### config.mk
export PLATFORM = ihp-sg13g2
export DESIGN_NAME = fft_bitrev_loader
export DESIGN_NICKNAME = d
export VERILOG_FILES = /design/src/rtl/fft_pkg.sv /design/src/rtl/fft_sample_ram.sv /design/src/rtl/fft_bitrev_loader.sv
export SDC_FILE = /design/constraint.sdc
export NUM_CORES = 1
export LEC_CHECK = 0
export ABC_AREA = 1
export BUFFER_PORTS_ARGS = -buffer_cell sg13g2_buf_2
export CAP_MARGIN = 5
export CORE_ASPECT_RATIO = 1.5
export CORE_MARGIN = 20
export CORE_UTILIZATION = 25
export CTS_CLUSTER_DIAMETER = 60
export CTS_CLUSTER_SIZE = 7
export DETAILED_ROUTE_END_ITERATION = 16
export GPL_ROUTABILITY_DRIVEN = 0
export GPL_TIMING_DRIVEN = 1
export PLACE_DENSITY_LB_ADDON = 0.12
export SLEW_MARGIN = 40
export SYNTH_ARGS = -nofsm -noshare
export SYNTH_HDL_FRONTEND = slang
export SYNTH_SLANG_ARGS = --single-unit
### constraint.sdc
create_clock -name clk -period 1.1 [get_ports clk]
set_clock_uncertainty 0.15 [all_clocks]
set_input_delay 0.055 -clock clk [delete_from_list [all_inputs] [get_ports clk]]
set_output_delay 0.055 -clock clk [all_outputs]
set_load 0.05 [all_outputs]
### src/rtl/fft_pkg.sv
// Shared FFT definitions: sizing helpers, complex-sample slice bounds,
// the bit-reversal function and the loader state encoding.
package fft_pkg;

    localparam int unsigned DEF_SAMPLES  = 8;
    localparam int unsigned DEF_WIDTH    = 16;
    localparam int unsigned LOG2_SAMPLES = $clog2(DEF_SAMPLES);
    localparam int unsigned PAIR_IDX_W   = (LOG2_SAMPLES > 1) ? LOG2_SAMPLES - 1 : 1;

    // Packed complex layout: imag in the upper half, real in the lower half.
    localparam int unsigned RE_LSB = 0;
    localparam int unsigned RE_MSB = DEF_WIDTH / 2 - 1;
    localparam int unsigned IM_LSB = DEF_WIDTH / 2;
    localparam int unsigned IM_MSB = DEF_WIDTH - 1;

    typedef enum logic {FILL, DRAIN} loader_state_t;

    // Reverses the low nbits of value; bits above nbits come back as zero.
    function automatic logic [31:0] bit_reverse(input logic [31:0] value,
                                                input int unsigned nbits);
        logic [31:0] r;
        r = '0;
        for (int unsigned i = 0; i < 32; i++) begin
            if (i < nbits) begin
                r[5'(i)] = value[5'(nbits - 1 - i)];
            end
        end
        return r;
    endfunction

endpackage

### src/rtl/fft_sample_ram.sv
// Sample buffer: one synchronous write port, two combinational read ports.
// Contents are never reset.
module fft_sample_ram #(
    parameter int unsigned  DEPTH = 8,
    parameter int unsigned  WIDTH = 16,
    localparam int unsigned AW    = $clog2(DEPTH)
) (
    input  logic             i_clk,
    input  logic             i_we,
    input  logic [AW-1:0]    i_waddr,
    input  logic [WIDTH-1:0] i_wdata,
    input  logic [AW-1:0]    i_raddr_a,
    input  logic [AW-1:0]    i_raddr_b,
    output logic [WIDTH-1:0] o_rdata_a,
    output logic [WIDTH-1:0] o_rdata_b
);

    logic [WIDTH-1:0] r_mem [DEPTH];

    always_ff @(posedge i_clk) begin
        if (i_we) begin
            r_mem[i_waddr] <= i_wdata;
        end
    end

    assign o_rdata_a = r_mem[i_raddr_a];
    assign o_rdata_b = r_mem[i_raddr_b];

endmodule

### src/rtl/fft_bitrev_loader.sv
// FFT input stage: writes a frame at bit-reversed addresses, then drains
// adjacent slot pairs to the first butterfly stage.
module fft_bitrev_loader
    import fft_pkg::*;
#(
    parameter int unsigned  SAMPLES = DEF_SAMPLES,
    parameter int unsigned  WIDTH   = DEF_WIDTH,
    localparam int unsigned AW      = $clog2(SAMPLES),
    localparam int unsigned PIW     = (SAMPLES > 2) ? $clog2(SAMPLES / 2) : 1
) (
    input  logic             clk,
    input  logic             reset,
    input  logic             in_valid,
    output logic             in_ready,
    input  logic [WIDTH-1:0] in_data,
    input  logic             in_last,
    output logic             pair_valid,
    input  logic             pair_ready,
    output logic [WIDTH-1:0] pair_a,
    output logic [WIDTH-1:0] pair_b,
    output logic [PIW-1:0]   pair_index,
    output logic             frame_done,
    output logic             frame_error
);

    localparam logic [AW-1:0]  WR_LAST = AW'(SAMPLES - 1);
    localparam logic [PIW-1:0] RD_LAST = PIW'(SAMPLES / 2 - 1);

    loader_state_t    r_state, w_state_d;
    logic [AW-1:0]    r_wr_cnt, w_wr_cnt_d;
    logic [PIW-1:0]   r_rd_cnt, w_rd_cnt_d;
    logic             r_frame_done, w_frame_done_d;
    logic             r_frame_error, w_frame_error_d;
    logic             w_accept, w_pair_fire, w_we;
    logic [AW-1:0]    w_waddr, w_raddr_a, w_raddr_b;
    logic [WIDTH-1:0] w_rdata_a, w_rdata_b;

    assign in_ready    = (r_state == FILL);
    assign pair_valid  = (r_state == DRAIN);
    assign w_accept    = in_valid & in_ready;
    assign w_pair_fire = pair_valid & pair_ready;
    // Reset wins over a same-cycle handshake, so the buffer is not touched.
    assign w_we        = w_accept & ~reset;

    assign w_waddr   = AW'(bit_reverse(32'(r_wr_cnt), AW));
    assign w_raddr_a = AW'({r_rd_cnt, 1'b0});
    assign w_raddr_b = AW'({r_rd_cnt, 1'b1});

    fft_sample_ram #(
        .DEPTH (SAMPLES),
        .WIDTH (WIDTH)
    ) u_ram (
        .i_clk     (clk),
        .i_we      (w_we),
        .i_waddr   (w_waddr),
        .i_wdata   (in_data),
        .i_raddr_a (w_raddr_a),
        .i_raddr_b (w_raddr_b),
        .o_rdata_a (w_rdata_a),
        .o_rdata_b (w_rdata_b)
    );

    always_comb begin
        w_state_d       = r_state;
        w_wr_cnt_d      = r_wr_cnt;
        w_rd_cnt_d      = r_rd_cnt;
        w_frame_done_d  = 1'b0;
        w_frame_error_d = 1'b0;
        case (r_state)
            FILL: begin
                if (w_accept) begin
                    if (r_wr_cnt == WR_LAST) begin
                        w_wr_cnt_d      = '0;
                        w_state_d       = DRAIN;
                        w_frame_error_d = ~in_last;
                    end else if (in_last) begin
                        // Truncated frame: flag it and restart the fill.
                        w_wr_cnt_d      = '0;
                        w_frame_error_d = 1'b1;
                    end else begin
                        w_wr_cnt_d = r_wr_cnt + AW'(1);
                    end
                end
            end
            DRAIN: begin
                if (w_pair_fire) begin
                    if (r_rd_cnt == RD_LAST) begin
                        w_rd_cnt_d     = '0;
                        w_state_d      = FILL;
                        w_frame_done_d = 1'b1;
                    end else begin
                        w_rd_cnt_d = r_rd_cnt + PIW'(1);
                    end
                end
            end
            default: w_state_d = FILL;
        endcase
    end

    always_ff @(posedge clk) begin
        if (reset) begin
            r_state       <= FILL;
            r_wr_cnt      <= '0;
            r_rd_cnt      <= '0;
            r_frame_done  <= 1'b0;
            r_frame_error <= 1'b0;
        end else begin
            r_state       <= w_state_d;
            r_wr_cnt      <= w_wr_cnt_d;
            r_rd_cnt      <= w_rd_cnt_d;
            r_frame_done  <= w_frame_done_d;
            r_frame_error <= w_frame_error_d;
        end
    end

    assign pair_a      = pair_valid ? w_rdata_a : '0;
    assign pair_b      = pair_valid ? w_rdata_b : '0;
    assign pair_index  = pair_valid ? r_rd_cnt : '0;
    assign frame_done  = r_frame_done;
    assign frame_error = r_frame_error;

endmodule

Yosys cells after proc, flatten, opt, wreduce, memory -nomap -nowiden. Memory sizes are Yosys's and may differ from the RTL's. A register that Yosys moved wholly into a read port is not among the register bits. Cells that the tools add are included.

$add $sub $neg: 2. Equal/unequal tests: 2. Muxes and demuxes: 20. Bitwise operators: 8. Reduce and logical (&&, ||, !) cells: 4.

Operators by type and width (count): two-way mux 16 bit (2); two-way mux 3 bit (6); two-way mux 1 bit (9); OR reduction 3 bit (2); NOT 1 bit (5); two-way mux 2 bit (2); AND reduction 2 bit (2); adder 3 x 1 -> 3 bit, second input constant (1); bitwise AND 1 bit (3); equality test 3 bit, second input constant (1); adder 2 x 1 -> 2 bit, second input constant (1); equality test 2 bit, second input constant (1); one-hot mux 1 bit (2 select lines) (1).

Register bits after elaboration: 8. Bits in writable memories: 128. Input port bits: 21. Output and inout bits: 38. Word-level logic and storage cells: 42. Memories kept: 1.

Memory list: u_ram.r_mem (depth 8, width 16, read ports 2, clocked after Yosys merged registers in 2, write ports 1, line fft_sample_ram.sv:18) `logic [WIDTH-1:0] r_mem [DEPTH];`.

Longest topological paths before layout.
Word-level depth: 5. Depth in mapped cells: 8. Depth with buffers taken out: 5.

Modules after synthesis. From an unflattened synthesis, not the netlist that was laid out.

Cell total of the unflattened synthesis: 1302. Area, all modules: 15992.1 sq um.

By module, submodules not included: fft_sample_ram (instances 1, cells an instance 1183, area an instance 14805.5 sq um, seq. area each 6270.6 sq um); fft_bitrev_loader (instances 1, cells an instance 119, area an instance 1186.6 sq um, seq. area each 391.9 sq um).

Worst setup path after synthesis. No wires, ideal clock.

Path type: register -> output. From: register r_state (netlist: pair_valid). To: output port pair_b[10]. Arrival time: 1231 ps. Data required time: 895 ps. Setup slack: -336 ps. Cell stages (with the launch flop): 5. Buffers on the path: 2. Path through: dfrbpq_1 -> buf_4 -> inv_1 -> buf_1 -> a21oi_1.

Longest elaborated chain between the ends: 1.

RTL lines: start, declared (line fft_bitrev_loader.sv:29) `loader_state_t r_state, w_state_d;`; start signal, assigned (line fft_bitrev_loader.sv:108) `r_state <= w_state_d;`; two-way mux 16 bit (line fft_bitrev_loader.sv:117) `assign pair_b = pair_valid ? w_rdata_b : '0;`; end, declared (line fft_bitrev_loader.sv:20) `output logic [WIDTH-1:0] pair_b,`.

Every way passes these cells.

==> summary.log <==
[run_status] run status finished with violations
[run_status] violations in the final reports fanout limit, setup timing
[placement] cell count after placement 1162
[pwr] worst-case vdd ir drop 0.01510 V
[floorplanning] Row Count 74
[clock_network] clock root cell buf_16
[sta] RSZ-0062 raised after global routing yes
[placement] worst slack at placement -0.1019 ns
[pwr] static power due to leakage 2165 nW
[grt] GRT overflow 0
[drt] Detailed Route Iter0 Violations 248
[sta] maximum frequency from static timing analysis 716.0 MHz
[placement] port buffer count 58
[logic_synthesis] top post-synthesis cells by count 227 x nand2_1, 138 x dfrbpq_1, 112 x nand4_1
[pwr] Internal 0.01432 W
[sta] endpoints failing hold 0
[pwr] combinational share of power 5.9%
[drt] wire length on Metal2 21.80 mm
[drt] number of vias after detailed routing 6767
[sta] transition at the pin with the smallest max-transition slack 0.2202 ns
[layout] number of cells in the finished layout apart from fillers 1262
[pwr] switching power as a share of total power 16.94%
[critical_path] Worst Path Required 0.89 ns
[clock_network] CTS tree done
[critical_path] Worst path slowest cell dfrbpq_2
[logic_synthesis] sequential fraction of the synthesis area 49.73%
[layout] antenna diode instance count 0
[clock_network] total clock buffers created by CTS 49
[critical_path] Worst setup SP type register
[logic_synthesis] number of library cell types mapped by synthesis 20
[placement] half-perimeter wire length after detailed placement 27.32 mm
[floorplanning] area of the core region 53170 um^2
[drt] Vias per Instance 5.362
[critical_path] most used cell, CP buf_8
[drt] Metal3 Wirelength 13.65 mm
[logic_synthesis] Avg Synthesized Cell Area 15.12 um^2
[sta] Final setup viols 160
[grt] number of antenna violations at the first check in global routing 0
[sta] final period utilization 127.0%
[pwr] sequential cell fraction of total power 43.5%
[grt] number of global-route vias before repair 7130
[sta] total negative slack for setup checks -20.69 ns
[drt] Max Used Layer Metal4
[layout] fraction of layout cells with a size suffix above 1 36.53%
[logic_synthesis] top-area cell type share of the netlist area 49.73%
[clock_network] TritonCTS sink count 138
[critical_path] worst path arrival time 1.19 ns
[sta] worst slew margin relative to its limit 91.22%
[drt] First-pass DRT Iterations 4
[critical_path] maximum fanout encountered on the critical timing path 8
[critical_path] ordered list of cells on the worst path buf_1, buf_8, buf_8, nor2_1, nand3b_1, a21oi_2, buf_8
[critical_path] critical path class register to output pin
[floorplanning] Die Outline Area 75010 um^2
[sta] max-fanout violation count 1
[logic_synthesis] most used standard cell by instance count after synthesis nand2_1
[logic_synthesis] post-synthesis instance area 13590 um^2
[min_path] Hold Path Class input port to register
[grt] largest net degree at the start of global routing 17
[drt] Metal4 wire length 251 um
[logic_synthesis] number of synthesized register bits 138
[logic_synthesis] Synth warnings 1
[floorplanning] number of top-level pins 59
[logic_synthesis] cell accounting for the most synthesized area dfrbpq_1
[drt] Final Routed Wirelength 35.70 mm
[pwr] net switching component of the power 0.002921 W
[pwr] clock network power share 50.6%
[layout] area added between synthesis and finish 60.61%
[drt] average routed wire per standard cell 28.29 um
[clock_network] Clock H-tree levels 5
[grt] global-route wire length before repair 53.22 mm
[drt] Residual DRC 0
[logic_synthesis] most area-consuming cells after synthesis dfrbpq_1 50%, nand2_1 12%, nand4_1 9.0%
[layout] Layout Nets 1275
[logic_synthesis] flip-flop cell with the highest count after synthesis dfrbpq_1
[clock_network] CTS clock-pin slew for the worst setup and hold paths 0.02 ns
[critical_path] crit end category output pin
[sta] min setup slack post-route -0.2967 ns
[sta] time the worst path needs with I/O delays and setup 1.397 ns
[floorplanning] die boundary height 325.6 um
[floorplanning] die boundary width 230.4 um
[critical_path] Crit path largest cell delay 0.25 ns
[pwr] pwr dens 790.0 nW/um^2
[drt] number of nets with antenna violations after detailed routing 0
[clock_network] worst-case clock buffer depth 3
[floorplanning] effective utilization at floorplan 25.57%
[grt] GRT Overall Usage 6.429%
[floorplanning] Taps Inserted 0
[sta] number of pins with negative max-slew slack in the final report 0
[logic_synthesis] cell count after synthesis 899
[clock_network] clock latency on the worst-skew pair 0.29 ns
[flow_run] maximum capacitance violations 0
per-stage QoR:
stage	utilization, %	total power [W]	hold WS [ns]	cell area (um^2)
after floorplan	-	0.008019	0.04877	14850
after global routing	41.06	0.01775	0.03139	21830
after CTS	39.56	0.01727	-0.001292	21040
final	41.06	0.01725	0.03369	21830
after global placement	31.47	0.008357	0.1226	16730
after detailed placement	31.47	0.008353	0.1254	16730
power by group through the flow:
| stage | Sequential [W] | Combinational [W] | Clock [W] |
|---|---|---|---|
| floorplan | 0.00744 | 0.000582 | 0 |
| global placement | 0.00753 | 0.000831 | 0 |
| detailed placement | 0.00752 | 0.000833 | 0 |
| CTS | 0.00749 | 0.000947 | 0.00883 |
| global route | 0.00753 | 0.00113 | 0.00909 |
| finish | 0.00750 | 0.00102 | 0.00873 |
sequential cells by signal (all words and copies together), names as in the netlist, named ones only:
| register | cells |
|---|---|
| frame_done | 1 |
| frame_error | 1 |
| pair_valid | 1 |
| r_rd_cnt | 2 |
| r_wr_cnt | 3 |
| u_ram.r_mem | 128 |
final cells by class:
| class | instances | area, um^2 |
|---|---|---|
| sequential | 138 | 6766 |
| fill | 3264 | 31340 |
| tie | 138 | 1002 |
| timing repair buffer | 265 | 5267 |
| clock inverter | 10 | 54.43 |
| clock buffer | 49 | 2223 |
| inverter | 28 | 177.8 |
| multi-input combinational | 634 | 6343 |
critical path: cells and delay by family (launching register included):
family / cells / cell delay [ns]
AOI/OAI and AO/OA: 1 / 0.11
buffers and inverters: 4 / 0.39
DFF: 1 / 0.25
and+or+nand+nor: 2 / 0.16
cells by family (layout without fill, tap and decap cells):
family                 Yosys count  after routing  share of synthesized area, %
AND/OR/NAND/NOR                578            578                         37.63
flip-flops                     138            138                         49.73
buffers and inverters          126            352                         8.836
AO/OA/AOI/OAI                   56             56                         3.750
other                            1            138                       0.05339
final timing paths:
kind	start	endpoint	slack, ns	cells after the start
min reg2reg	u_ram.r_mem[3][2]	u_ram.r_mem[3][2]	0.13	2
max reg2reg	pair_valid	u_ram.r_mem[4][8]	-0.15	8
max	register	pair_a[2]	-0.30	7
min	reset	u_ram.r_mem[2][15]	0.03	6
metal layers:
| metal | GRT usage (%) | vias up |
|---|---|---|
| Metal5 | 0 | - |
| Metal4 | 0 | 0 |
| Metal3 | 9.258 | 50 |
| Metal2 | 17.16 | 3016 |
| Metal1 | - | 3701 |
cell usage in the layout, fill, tap and decap left out, drive strengths merged:
cell type / netlist / layout
a21oi: 36 / 36
a22oi: 1 / 1
and2: 2 / 2
buf: 98 / 294
dfrbpq: 138 / 138
dlygate4sd3: 0 / 20
inv: 28 / 38
nand2: 247 / 247
nand2b: 97 / 97
nand3: 39 / 39
nand3b: 32 / 32
nand4: 112 / 112
nor2: 44 / 44
nor3: 5 / 5
o21ai: 19 / 19
tiehi: 1 / 138
timing repair:
item                                   CTS  global route
hold buffers                            20             0
setup endpoints to repair              145           166
gates cloned                             0             0
pin swaps                               30            15
endpoints found under the hold margin  138             0
resized for setup                      221           116
setup buffers                           13            11
Power figures use the tool's default switching activity.
